==> config.mk <==
export PLATFORM = ihp-sg13g2
export DESIGN_NAME = spectrum_bar_smoother_flat
export DESIGN_NICKNAME = d
export VERILOG_FILES = /design/src/rtl/spectrum_bar_smoother_pkg.sv /design/src/rtl/spectrum_bar_smoother_if.sv /design/src/rtl/spectrum_bar_smoother_bar_step.sv /design/src/rtl/spectrum_bar_smoother.sv /design/src/flat_wrapper.sv
export SDC_FILE = /design/constraint.sdc
export NUM_CORES = 1
export LEC_CHECK = 0
export ABC_AREA = 1
export BUFFER_PORTS_ARGS = -buffer_cell sg13g2_buf_2
export CORE_MARGIN = 20
export CORE_UTILIZATION = 45
export DETAILED_ROUTE_END_ITERATION = 8
export SYNTH_ARGS = -nofsm -noshare
export SYNTH_HDL_FRONTEND = slang
export SYNTH_SLANG_ARGS = --single-unit
==> constraint.sdc <==
create_clock -name clk -period 5.54 [get_ports clk]
set_input_delay 1.662 -clock clk [delete_from_list [all_inputs] [get_ports clk]]
set_output_delay 1.662 -clock clk [all_outputs]
set_load 0.02 [all_outputs]
==> src/rtl/spectrum_bar_smoother_pkg.sv <==
// Shared types and constants for the spectrum bar smoother.
package visualizer_pkg;

    localparam int BIN_W       = 10;
    localparam int NUM_BINS    = 16;
    localparam int DECAY_SHIFT = 3;
    localparam int HOLD_FRAMES = 30;
    localparam int PEAK_FALL   = 2;
    localparam int HOLD_W      = $clog2(HOLD_FRAMES + 1);

    typedef logic [BIN_W-1:0] bin_t;
    typedef bin_t [NUM_BINS-1:0] bin_arr_t;

    typedef enum logic [1:0] {IDLE, LOAD, PROC, DONE} smoother_state_e;

endpackage

==> src/rtl/spectrum_bar_smoother_if.sv <==
// Bin input, frame tick, status and random-access read port of the bar smoother.
interface spectrum_bar_smoother_if;

    logic                   new_t;
    visualizer_pkg::bin_arr_t t;
    logic                   frame_tick;
    logic [3:0]             rd_idx;
    visualizer_pkg::bin_t   rd_bar;
    visualizer_pkg::bin_t   rd_peak;
    logic                   busy;
    logic                   upd_done;
    logic                   ovf;

    modport master (
        output new_t, t, frame_tick, rd_idx,
        input  rd_bar, rd_peak, busy, upd_done, ovf
    );

    modport slave (
        input  new_t, t, frame_tick, rd_idx,
        output rd_bar, rd_peak, busy, upd_done, ovf
    );

endinterface

==> src/rtl/spectrum_bar_smoother_bar_step.sv <==
// Single-bin attack/decay: instant rise to the sample, proportional fall (minimum 1).
module bar_step
    import visualizer_pkg::*;
(
    input  bin_t s,
    input  bin_t b,
    output bin_t b_next
);

    bin_t diff;
    bin_t step;

    always_comb begin
        diff = b - s;
        step = diff >> DECAY_SHIFT;
        if (step == '0) step = bin_t'(1);
        b_next = (s >= b) ? s : (b - step);
    end

endmodule

==> src/rtl/spectrum_bar_smoother.sv <==
// Per-bar display smoothing with a shared single-bin sequencer.
// Build option: define PEAK_HOLD_EN to add peak-hold markers driven by frame_tick.
//
// state | meaning
// IDLE  | waiting; frame ticks applied here; starts on request or pending request
// LOAD  | snapshot t0..t15 into samples, idx <- 0
// PROC  | update bar idx through bar_step, idx++ until 15
// DONE  | upd_done pulse, back to IDLE
module spectrum_bar_smoother
    import visualizer_pkg::*;
(
    input  logic clk,
    input  logic reset,
    spectrum_bar_smoother_if.slave bus
);

    smoother_state_e state;
    logic [2:0]      sync;
    logic            upd_req;
    logic            pend;
    logic [3:0]      idx;
    bin_arr_t        samples;
    bin_arr_t        bars;
    bin_t            step_b;
    logic            busy;
    logic            upd_done;
    logic            ovf;

    bar_step u_bar_step (
        .s      (samples[idx]),
        .b      (bars[idx]),
        .b_next (step_b)
    );

    // new_t is a level from another domain: two sync flops plus one for the edge
    always_ff @(posedge clk) begin
        if (reset) begin
            sync    <= '0;
            upd_req <= 1'b0;
        end else begin
            sync    <= {sync[1:0], bus.new_t};
            upd_req <= sync[1] & ~sync[2];
        end
    end

    always_ff @(posedge clk) begin
        if (reset) begin
            state    <= IDLE;
            pend     <= 1'b0;
            idx      <= '0;
            samples  <= '0;
            bars     <= '0;
            busy     <= 1'b0;
            upd_done <= 1'b0;
            ovf      <= 1'b0;
        end else begin
            upd_done <= 1'b0;
            ovf      <= 1'b0;
            case (state)
                IDLE: begin
                    if (upd_req || pend) begin
                        state <= LOAD;
                        busy  <= 1'b1;
                        pend  <= 1'b0;
                        if (upd_req && pend) ovf <= 1'b1;
                    end
                end
                LOAD: begin
                    samples <= bus.t;
                    idx     <= '0;
                    state   <= PROC;
                end
                PROC: begin
                    bars[idx] <= step_b;
                    idx       <= idx + 4'd1;
                    if (idx == 4'd15) begin
                        state    <= DONE;
                        upd_done <= 1'b1;
                    end
                end
                DONE: begin
                    state <= IDLE;
                    busy  <= 1'b0;
                end
                default: state <= IDLE;
            endcase
            // one-deep request queue; extra requests are coalesced and flagged
            if (state != IDLE && upd_req) begin
                if (pend) ovf  <= 1'b1;
                else      pend <= 1'b1;
            end
        end
    end

    assign bus.rd_bar   = bars[bus.rd_idx];
    assign bus.busy     = busy;
    assign bus.upd_done = upd_done;
    assign bus.ovf      = ovf;

`ifdef PEAK_HOLD_EN
    bin_arr_t          peaks;
    logic [HOLD_W-1:0] holds [NUM_BINS];
    logic              tick_pend;
    logic              tick_apply;

    // ticks are deferred while the sequencer owns the bars so they never race an update
    assign tick_apply = (state == IDLE) && (bus.frame_tick || tick_pend);

    always_ff @(posedge clk) begin
        if (reset) begin
            peaks     <= '0;
            tick_pend <= 1'b0;
            for (int i = 0; i < NUM_BINS; i++) holds[i] <= '0;
        end else begin
            if (state == IDLE)       tick_pend <= 1'b0;
            else if (bus.frame_tick) tick_pend <= 1'b1;
            for (int i = 0; i < NUM_BINS; i++) begin
                if (state == PROC && idx == 4'(i)) begin
                    if (step_b >= peaks[i]) begin
                        peaks[i] <= step_b;
                        holds[i] <= HOLD_W'(HOLD_FRAMES);
                    end
                end else if (tick_apply) begin
                    if (holds[i] != '0)
                        holds[i] <= holds[i] - HOLD_W'(1);
                    else if ({1'b0, peaks[i]} > ({1'b0, bars[i]} + (BIN_W+1)'(PEAK_FALL)))
                        peaks[i] <= peaks[i] - BIN_W'(PEAK_FALL);
                    else
                        peaks[i] <= bars[i];
                end
            end
        end
    end

    assign bus.rd_peak = peaks[bus.rd_idx];
`else
    logic unused_tick;
    assign unused_tick = bus.frame_tick;
    assign bus.rd_peak = bus.rd_bar;
`endif

endmodule

==> src/flat_wrapper.sv <==
// flat-port wrapper written by rule: the top's interface ports become plain ports
module spectrum_bar_smoother_flat import visualizer_pkg::*;
  (clk, reset, bus_new_t, bus_t, bus_frame_tick, bus_rd_idx, bus_rd_bar, bus_rd_peak, bus_busy, bus_upd_done, bus_ovf);
  spectrum_bar_smoother_if bus_i ();
  input  logic clk;
  input  logic reset;
  input wire logic [$bits(bus_i.new_t)-1:0] bus_new_t;
  input wire logic [$bits(bus_i.t)-1:0] bus_t;
  input wire logic [$bits(bus_i.frame_tick)-1:0] bus_frame_tick;
  input wire logic [$bits(bus_i.rd_idx)-1:0] bus_rd_idx;
  output wire logic [$bits(bus_i.rd_bar)-1:0] bus_rd_bar;
  output wire logic [$bits(bus_i.rd_peak)-1:0] bus_rd_peak;
  output wire logic [$bits(bus_i.busy)-1:0] bus_busy;
  output wire logic [$bits(bus_i.upd_done)-1:0] bus_upd_done;
  output wire logic [$bits(bus_i.ovf)-1:0] bus_ovf;
  assign bus_i.new_t = bus_new_t;
  assign bus_i.t = bus_t;
  assign bus_i.frame_tick = bus_frame_tick;
  assign bus_i.rd_idx = bus_rd_idx;
  assign bus_rd_bar = bus_i.rd_bar;
  assign bus_rd_peak = bus_i.rd_peak;
  assign bus_busy = bus_i.busy;
  assign bus_upd_done = bus_i.upd_done;
  assign bus_ovf = bus_i.ovf;
  spectrum_bar_smoother u_core (.clk(clk), .reset(reset), .bus(bus_i));
endmodule
==> ihp-sg13g2_excerpts/config.mk <==
# Some lines of ihp-sg13g2/config.mk
# The design's config.mk overrides what is set with ?=.
export DONT_USE_CELLS += \
sg13g2_lgcp_1 \
sg13g2_sighold \
sg13g2_slgcp_1 \
sg13g2_dfrbp_2
export MIN_ROUTING_LAYER    ?= Metal2
export MAX_ROUTING_LAYER    ?= Metal5
==> ihp-sg13g2_excerpts/tech.lef <==
# Some lines of ihp-sg13g2/lef/sg13g2_tech.lef
LAYER Metal1
  TYPE ROUTING ;
  DIRECTION HORIZONTAL ;
  PITCH 0.42 ;
  WIDTH 0.16 ;
END Metal1
LAYER Metal2
  TYPE ROUTING ;
  DIRECTION VERTICAL ;
  PITCH 0.48 ;
  WIDTH 0.20 ;
END Metal2
LAYER Metal3
  TYPE ROUTING ;
  DIRECTION HORIZONTAL ;
  PITCH 0.42 ;
  WIDTH 0.20 ;
END Metal3
LAYER Metal4
  TYPE ROUTING ;
  DIRECTION VERTICAL ;
  PITCH 0.48 ;
  WIDTH 0.20 ;
END Metal4
LAYER Metal5
  TYPE ROUTING ;
  DIRECTION HORIZONTAL ;
  PITCH 0.42 ;
  WIDTH 0.20 ;
END Metal5
# Some lines of ihp-sg13g2/lef/sg13g2_stdcell.lef
SITE CoreSite
  CLASS CORE ;
  SIZE 0.48 BY 3.78 ;
END CoreSite
==> ihp-sg13g2_excerpts/setRC.tcl <==
# Some lines of ihp-sg13g2/setRC.tcl
# Resistance in kohm and capacitance in pF, per um of wire. Final timing uses extracted values instead.
set_layer_rc -layer Metal2 -resistance 2.53519E-03 -capacitance 1.69121E-04
set_layer_rc -layer Metal3 -resistance 1.54329E-03 -capacitance 1.82832E-04
set_layer_rc -layer Metal4 -resistance 6.31424E-04 -capacitance 1.66454E-04
set_layer_rc -layer Metal5 -resistance 6.84051E-04 -capacitance 8.57431E-05
set_wire_rc -signal -resistance 2.07259E-03 -capacitance 1.73072E-04
set_wire_rc -clock -resistance 2.48603E-03 -capacitance 1.44812E-04
==> ihp-sg13g2_excerpts/cells.lib <==
/* Parts of the Liberty data used for synthesis and timing (excerpt, values as in the source).
   Cells: for some kinds of gate, the type with the most instances after synthesis. Some cells of
   the worst setup path after layout are included. Some of that path's arcs have their delay table,
   with only the index points near the path's slews and loads. Where several tables fit an arc's
   edges, the slowest sets its delay; tables that set no delay on this path are left out. Further
   tables are examples, with their first few index points only. Everything else is left out. */
/* ihp-sg13g2/lib/sg13g2_stdcell_typ_1p20V_25C.lib */
library (sg13g2_stdcell_typ_1p20V_25C) {
  delay_model : table_lookup;
  capacitive_load_unit (1,pf);
  leakage_power_unit : "1pW";
  time_unit : "1ns";
  voltage_unit : "1V";
  input_threshold_pct_fall : 50;
  input_threshold_pct_rise : 50;
  nom_temperature : 25;
  nom_voltage : 1.2;
  output_threshold_pct_fall : 50;
  output_threshold_pct_rise : 50;
  slew_lower_threshold_pct_fall : 20;
  slew_lower_threshold_pct_rise : 20;
  slew_upper_threshold_pct_fall : 80;
  slew_upper_threshold_pct_rise : 80;
  operating_conditions (sg13g2_stdcell_typ_1p20V_25C) {
    process : 1;
    temperature : 25;
    voltage : 1.2;
  }
  power_lut_template (POWER_7x7ds1) {
    variable_1 : input_transition_time;
    variable_2 : total_output_net_capacitance;
  }
  lu_table_template (TIMING_DELAY_7x7ds1) {
    variable_1 : input_net_transition;
    variable_2 : total_output_net_capacitance;
  }
  power_lut_template (passive_POWER_7x1ds1) {
    variable_1 : input_transition_time;
  }
  cell (sg13g2_a21oi_1) {
    area : 9.072;
    cell_leakage_power : 114.477;
    pin (Y) {
      direction : "output";
      function : "!((A1*A2)+B1)";
      timing () {
        related_pin : "A1";
        timing_sense : negative_unate;
        timing_type : combinational;
        cell_fall (TIMING_DELAY_7x7ds1) {
          index_1 ("0.0186, 0.0966");
          index_2 ("0.001, 0.0234");
          values ( \
            "0.0394872, 0.134277", \
            "0.0686326, 0.176287" \
          );
        }
      }
      internal_power () {
        related_pin : "B1";
        rise_power (POWER_7x7ds1) {
          index_1 ("0.0186, 0.0966");
          index_2 ("0.001, 0.0234");
          values ( \
            "0.00220478, 0.00264468", \
            "0.00214634, 0.00240001" \
          );
        }
      }
    }
    pin (A1) {
      direction : "input";
      capacitance : 0.00301392;
    }
    pin (A2) {
      direction : "input";
      capacitance : 0.00304949;
    }
    pin (B1) {
      direction : "input";
      capacitance : 0.00287829;
    }
  }
  cell (sg13g2_a22oi_1) {
    area : 10.8486;
    pin (Y) {
      direction : "output";
      function : "!((A1*A2)+(B1*B2))";
      timing () {
        related_pin : "A1";
        timing_sense : negative_unate;
        timing_type : combinational;
        when : "(A2 * B1)";
        cell_rise (TIMING_DELAY_7x7ds1) {
          index_1 ("0.0186, 0.0966, 0.174");
          index_2 ("0.0234, 0.039");
          values ( \
            "0.18555, 0.275741", \
            "0.218856, 0.30942", \
            "0.246579, 0.337953" \
          );
        }
      }
    }
    pin (A1) {
      direction : "input";
      capacitance : 0.00310361;
    }
    pin (A2) {
      direction : "input";
      capacitance : 0.00309569;
    }
    pin (B1) {
      direction : "input";
      capacitance : 0.00303787;
    }
    pin (B2) {
      direction : "input";
      capacitance : 0.00301539;
    }
  }
  cell (sg13g2_and2_1) {
    area : 9.072;
    pin (X) {
      direction : "output";
      function : "(A*B)";
      timing () {
        related_pin : "A";
        timing_sense : positive_unate;
        timing_type : combinational;
        cell_rise (TIMING_DELAY_7x7ds1) {
          index_1 ("0.0186, 0.0966");
          index_2 ("0.001, 0.0234");
          values ( \
            "0.0662975, 0.135082", \
            "0.0984872, 0.168245" \
          );
        }
      }
    }
    pin (A) {
      direction : "input";
      capacitance : 0.00254256;
    }
    pin (B) {
      direction : "input";
      capacitance : 0.00253612;
    }
  }
  cell (sg13g2_buf_2) {
    area : 9.072;
    pin (X) {
      direction : "output";
      function : "A";
      timing () {
        related_pin : "A";
        timing_sense : positive_unate;
        timing_type : combinational;
        cell_rise (TIMING_DELAY_7x7ds1) {
          index_1 ("0.0186, 0.0966, 0.174, 0.3294, 0.6408");
          index_2 ("0.001, 0.0468");
          values ( \
            "0.0560683, 0.126202", \
            "0.0935084, 0.164723", \
            "0.117733, 0.190429", \
            "0.152792, 0.229717", \
            "0.200937, 0.287749" \
          );
        }
      }
    }
    pin (A) {
      direction : "input";
      capacitance : 0.00261926;
    }
  }
  cell (sg13g2_dfrbpq_1) {
    area : 48.9888;
    cell_leakage_power : 510.516;
    pin (Q) {
      direction : "output";
      function : "IQ";
    }
    pin (CLK) {
      direction : "input";
      capacitance : 0.00276968;
      internal_power () {
        rise_power (passive_POWER_7x1ds1) {
          index_1 ("0.0186, 0.0966");
          values ( \
            "0.0110468, 0.0106605" \
          );
        }
      }
    }
    pin (D) {
      direction : "input";
      capacitance : 0.00141962;
    }
    pin (RESET_B) {
      direction : "input";
      capacitance : 0.00508666;
    }
    ff (IQ,IQN) {
      clear : "RESET_B'";
      clocked_on : "CLK";
      next_state : "D";
    }
  }
  cell (sg13g2_inv_1) {
    area : 5.4432;
    cell_leakage_power : 63.0032;
    pin (Y) {
      direction : "output";
      function : "!(A)";
    }
    pin (A) {
      direction : "input";
      capacitance : 0.00286745;
    }
  }
  cell (sg13g2_nand2_1) {
    area : 7.2576;
    pin (Y) {
      direction : "output";
      function : "!(A*B)";
      timing () {
        related_pin : "B";
        timing_sense : negative_unate;
        timing_type : combinational;
        cell_fall (TIMING_DELAY_7x7ds1) {
          index_1 ("0.0966, 0.174");
          index_2 ("0.001, 0.0234, 0.039");
          values ( \
            "0.0596944, 0.16506, 0.229528", \
            "0.0739712, 0.196359, 0.264002" \
          );
        }
      }
    }
    pin (A) {
      direction : "input";
      capacitance : 0.00288593;
    }
    pin (B) {
      direction : "input";
      capacitance : 0.00297812;
    }
  }
  cell (sg13g2_nand3_1) {
    area : 9.072;
    pin (Y) {
      direction : "output";
      function : "!(A*B*C)";
      timing () {
        related_pin : "B";
        timing_sense : negative_unate;
        timing_type : combinational;
        cell_rise (TIMING_DELAY_7x7ds1) {
          index_1 ("0.0186, 0.0966, 0.174");
          index_2 ("0.001, 0.0234, 0.039");
          values ( \
            "0.0295372, 0.0930953, 0.136422", \
            "0.057047, 0.136423, 0.18092", \
            "0.0721303, 0.171405, 0.220565" \
          );
        }
      }
    }
    pin (A) {
      direction : "input";
      capacitance : 0.00287977;
    }
    pin (B) {
      direction : "input";
      capacitance : 0.00300949;
    }
    pin (C) {
      direction : "input";
      capacitance : 0.00297917;
    }
  }
  cell (sg13g2_o21ai_1) {
    area : 9.072;
    cell_leakage_power : 126.64;
    pin (Y) {
      direction : "output";
      function : "!((A1+A2)*B1)";
    }
    pin (A1) {
      direction : "input";
      capacitance : 0.00337155;
    }
    pin (A2) {
      direction : "input";
      capacitance : 0.0033406;
    }
    pin (B1) {
      direction : "input";
      capacitance : 0.00320963;
    }
  }
}
The excerpt's cells in the synthesized netlist.
Cells by type: a21oi_1 (count 417, total area 3783.0 sq um); o21ai_1 (count 392, total area 3556.2 sq um); dfrbpq_1 (count 334, total area 16362.3 sq um); inv_1 (count 251, total area 1366.2 sq um); nand2_1 (count 180, total area 1306.4 sq um); a22oi_1 (count 144, total area 1562.2 sq um); nand3_1 (count 96, total area 870.9 sq um); and2_1 (count 13, total area 117.9 sq um); buf_2 (count 12, total area 108.9 sq um); other types (28) (count 455, total area 4721.1 sq um); all cells (count 2294, total area 33755.1 sq um).

Cell delays on the worst setup path of the routed design. Extracted parasitics: loads include the wires, and delays are computed at the effective capacitance, not at the whole load.

Kind: input-to-output. Arrival at the input port: 1.6620 ns.

Arc by arc: buf_2 (timing arc A -> X, edges rise -> rise, wire delay to the input 0.0000 ns, input transition 0.0001 ns, load 0.0257 pF, arc delay 0.0844 ns, output arrival 1.7465 ns); buf_1 (timing arc A -> X, edges rise -> rise, wire delay to the input 0.0008 ns, input transition 0.0612 ns, load 0.0382 pF, arc delay 0.1748 ns, output arrival 1.9220 ns); buf_1 (timing arc A -> X, edges rise -> rise, wire delay to the input 0.0006 ns, input transition 0.1609 ns, load 0.0362 pF, arc delay 0.2028 ns, output arrival 2.1254 ns); buf_1 (timing arc A -> X, edges rise -> rise, wire delay to the input 0.0002 ns, input transition 0.1534 ns, load 0.0348 pF, arc delay 0.1967 ns, output arrival 2.3223 ns); buf_1 (timing arc A -> X, edges rise -> rise, wire delay to the input 0.0004 ns, input transition 0.1477 ns, load 0.0268 pF, arc delay 0.1729 ns, output arrival 2.4956 ns); nand2_1 (timing arc B -> Y, edges rise -> fall, wire delay to the input 0.0003 ns, input transition 0.1159 ns, load 0.0034 pF, arc delay 0.0752 ns, output arrival 2.5711 ns); nand3_1 (timing arc B -> Y, edges fall -> rise, wire delay to the input 0.0000 ns, input transition 0.0420 ns, load 0.0040 pF, arc delay 0.0468 ns, output arrival 2.6179 ns); and2_1 (timing arc A -> X, edges rise -> rise, wire delay to the input 0.0000 ns, input transition 0.0526 ns, load 0.0036 pF, arc delay 0.0882 ns, output arrival 2.7061 ns); a21oi_1 (timing arc A1 -> Y, edges rise -> fall, wire delay to the input 0.0000 ns, input transition 0.0351 ns, load 0.0044 pF, arc delay 0.0603 ns, output arrival 2.7664 ns); a22oi_1 (timing arc A1 -> Y, edges fall -> rise, wire delay to the input 0.0000 ns, input transition 0.0626 ns, load 0.0319 pF, arc delay 0.2528 ns, output arrival 3.0193 ns); buf_2 (timing arc A -> X, edges rise -> rise, wire delay to the input 0.0014 ns, input transition 0.2972 ns, load 0.0241 pF, arc delay 0.1836 ns, output arrival 3.2043 ns).

Arrival: 3.2049 ns. Required time: 3.8780 ns. Slack: 0.6731 ns.

==> impl_summary.txt <==
----------------------------------------------------
[Yosys]
  Number of library cell types mapped by synthesis ... 37
  Cell Area, Synth ... 33800 sq um
  Post-Synthesis Mean Instance Area ... 14.7 sq um
  Flip-flop cell with the highest count after synthesis ... sg13g2_dfrbpq_1
  Total number of yosys warnings ... 1
  Mapped Cells ... 2294
  Post-synthesis register bit count ... 334
  Sequential share of the synthesized area ... 48.5%

[Placement]
  RD Place Congestion ... 0.571
  Count of buffers inserted at the top-level ports ... 189
  Half-perimeter wire length after placement ... 64700 um
  Cell Area, Placed ... 37400 sq um

[Setup path]
  Critical path class ... input port to primary output
  Endpoint type of the worst setup path ... primary output
  Largest fanout of any net on the critical path ... 8
  Kind of start point of the critical path ... input port
  Worst EP arrival ... 3.20 ns
  Required time reported for the critical path endpoint ... 3.88 ns

[Global route]
  Tot GR Track Use ... 10.7%
  Metal3 demand-to-capacity share in global routing ... 17.2%
  Maximum number of pins on one net before global-route repair ... 9
  Metal2 track demand over resource ... 25.7%
  Fraction of Metal4 tracks used by global routing ... 0.563%
  Global-route wire length before repair ... 123000 um
  Via count of the first global-routing pass ... 17700
  Total overflow reported by the global router ... 0
  Initial antenna violation count ... 0
  Top Usage Layer GRT ... Metal2

[Layout]
  Diodes inserted ... 0
  Final-stage net count ... 3076
  Fraction of final layout cells sized beyond drive strength 1 ... 11.3%
  Post-route standard cell area excluding fillers ... 39700 sq um
  Synth-to-layout area growth ... 17.7%

[Detailed routing]
  Vias ... 17500
  Drt drc ... 0
  First-iteration detailed-routing DRC count ... 1073
  Post-route antenna net violation count ... 0
  Number of vias per cell after detailed routing ... 6.02
  Final routed wirelength across all metal layers ... 81600 um
  Mean routed wirelength per cell ... 28.0 um
  Router iterations before antenna repair ... 5

[CTS]
  Clock input transition at the sequential cells of the worst setup and hold paths ... 0.03 ns
  Hold buffer count at cts ... 0
  Gates resized, CTS repair ... 0
  Maximum number of buffers from clock root to sink ... 3
  Clock tree root driver cell ... sg13g2_buf_8
  Clk sinks ... 334
  Clock latency on the worst-skew pair ... 0.34 ns
  Num CTS Buffers ... 51
  Clock tree from TritonCTS ... built
  Post-CTS Repair Setup Buffers ... 0
  H-tree depth ... 3

[Floorplan]
  I/O pin total ... 191
  DIE AREA ... 98500 sq um
  Die extent in x ... 314 um
  Standard-cell rows ... 71
  Initial Utilization ... 46.0%
  Number of well taps ... 0
  Die Ht ... 314 um
  Core area ... 73400 sq um

[STA]
  Unrepaired setup endpoints after global routing ... no
  Final setup violating endpoints ... 0
  Tcrit/Tclk final ... 87.9%
  Count of final max-slew check failures ... 0
  Final Critical Period ... 4.87 ns
  Worst-case headroom to the max-slew limit ... 78.8%
  Transition time of the tightest slew-check pin ... 0.531 ns
  Worst-case clock skew ... 0.0133 ns
  Highest achievable clock rate ... 205 MHz
  Pins over their fanout limit ... 0
  Total Negative Setup Slacks ... 0 ns
  Final hold viol count ... 0

[Worst hold path]
  Worst hold path class ... flop to flop

[Job]
  Max-cap violations ... 0

[Power and ir drop]
  Total power per unit cell area ... 183 nW/um^2
  Leakage ... 2.29 uW
  Peak VDD IR ... 7370 uV

[Run status]
  Run status ... complete, no violations

----------------------------------------------------
[power breakdown]
part           internal [uW]  switching (uW)
clock network           1370             732
logic                    458            1080
registers               3560            76.6
total                   5390            1880
[kinds of logic (layout without fill, tap and decap cells)]
family	Yosys count	count (layout)	synth area share (%)
compound gates	966	966	26.9
simple gates	501	501	12.5
buf+inv	481	767	11.6
flops	334	334	48.5
xor+xnor	11	11	0.473
other cells	1	334	0.0215
[state kept, by name, indices dropped and copies added, names as in the netlist]
signal / flops
u_core.bus.busy: 1
u_core.pend: 1
u_core.idx: 4
u_core.bus.upd_done: 1
u_core.bus.ovf: 1
u_core.sync: 3
u_core.state: 2
u_core.bars: 160
u_core.upd_req: 1
u_core.samples: 160
[layer usage]
layer	vias up	share of wire [%]	routed length [um]
Metal2	8033	50	40800
Metal1	8921	-	-
Metal3	572	45	36400
Metal5	-	0.15	126
Metal4	10	5.3	4290
[critical path, cell delays in order]
cell,delay [ns]
sg13g2_buf_2,0.08
sg13g2_buf_1,0.17
sg13g2_buf_1,0.20
sg13g2_buf_1,0.20
sg13g2_buf_1,0.17
sg13g2_nand2_1,0.08
sg13g2_nand3_1,0.05
sg13g2_and2_1,0.09
sg13g2_a21oi_1,0.06
sg13g2_a22oi_1,0.25
sg13g2_buf_2,0.18
[final cells by class]
type,count,area [sq um]
clock buffer,57,2390
fill,4229,33700
tie,334,2420
inverter,259,1470
clock inverter,1,7.26
multi-input combinational,1478,13500
timing repair buffer,450,3610
sequential,334,16400
[worst paths after layout]
path                                   start                            to  slack, ns  cells after the start
hold / removal     u_core.sync[2]$_SDFF_PP0_     u_core.upd_req$_SDFF_PP0_       0.24                      1
hold reg to reg    u_core.sync[2]$_SDFF_PP0_     u_core.upd_req$_SDFF_PP0_       0.24                      1
setup reg to reg  u_core.idx[1]$_SDFFE_PP0P_  u_core.bars[96]$_SDFFE_PP0P_       1.10                     37
setup / recovery               bus_rd_idx[2]                bus_rd_peak[7]       0.67                     11
[cells in the mapped netlist, types with 11 or more instances]
master | instances | area [sq um]
sg13g2_o21ai_1 | 392 | 3560
sg13g2_a21oi_2 | 11 | 160
sg13g2_a21oi_1 | 417 | 3780
sg13g2_dfrbpq_1 | 334 | 16400
sg13g2_nand3_1 | 96 | 871
sg13g2_nor2_1 | 98 | 711
sg13g2_inv_1 | 251 | 1370
sg13g2_nand2_2 | 32 | 348
sg13g2_and2_1 | 13 | 118
sg13g2_buf_8 | 24 | 566
sg13g2_nor2_2 | 22 | 240
sg13g2_buf_1 | 163 | 1180
sg13g2_nor2b_1 | 16 | 145
sg13g2_buf_2 | 12 | 109
sg13g2_nand2_1 | 180 | 1310
sg13g2_a22oi_1 | 144 | 1560
sg13g2_buf_4 | 15 | 218
sg13g2_nand2b_1 | 21 | 191
[layout by cell type (no fill, tap or decap), types with 2 or more instances in the layout]
cell and n:
sg13g2_a21oi_1 417, sg13g2_nor4_2 5, sg13g2_and2_1 13, sg13g2_nor2b_1 16, sg13g2_nand2_2 32, sg13g2_or2_1 3, sg13g2_buf_16 48, sg13g2_nor2b_2 3
sg13g2_nand3_1 96, sg13g2_xor2_1 3, sg13g2_nand2_1 180, sg13g2_buf_8 9, sg13g2_nor3_1 6, sg13g2_nor2_2 22, sg13g2_a21oi_2 11, sg13g2_o21ai_1 392
sg13g2_buf_1 259, sg13g2_nand3b_1 2, sg13g2_inv_1 251, sg13g2_dfrbpq_1 334, sg13g2_inv_2 6, sg13g2_xnor2_1 8, sg13g2_a22oi_1 144, sg13g2_nor2_1 98
sg13g2_buf_2 191, sg13g2_tiehi 334, sg13g2_nand2b_1 21
[through the flow]
stage	total power (uW)	hold WS [ns]	worst slack [ns]	std cells	util, %
after global routing	7540	0.271	0.568	2913	54.1
after detailed placement	5180	0.243	0.680	2855	50.9
after floorplan	4920	0.221	1.17	2627	-
after CTS	7270	0.248	0.667	2913	54.1
after global placement	5140	0.228	0.708	2855	50.9
final	7280	0.239	0.673	2913	54.1
(Power assumes the default switching activity.)
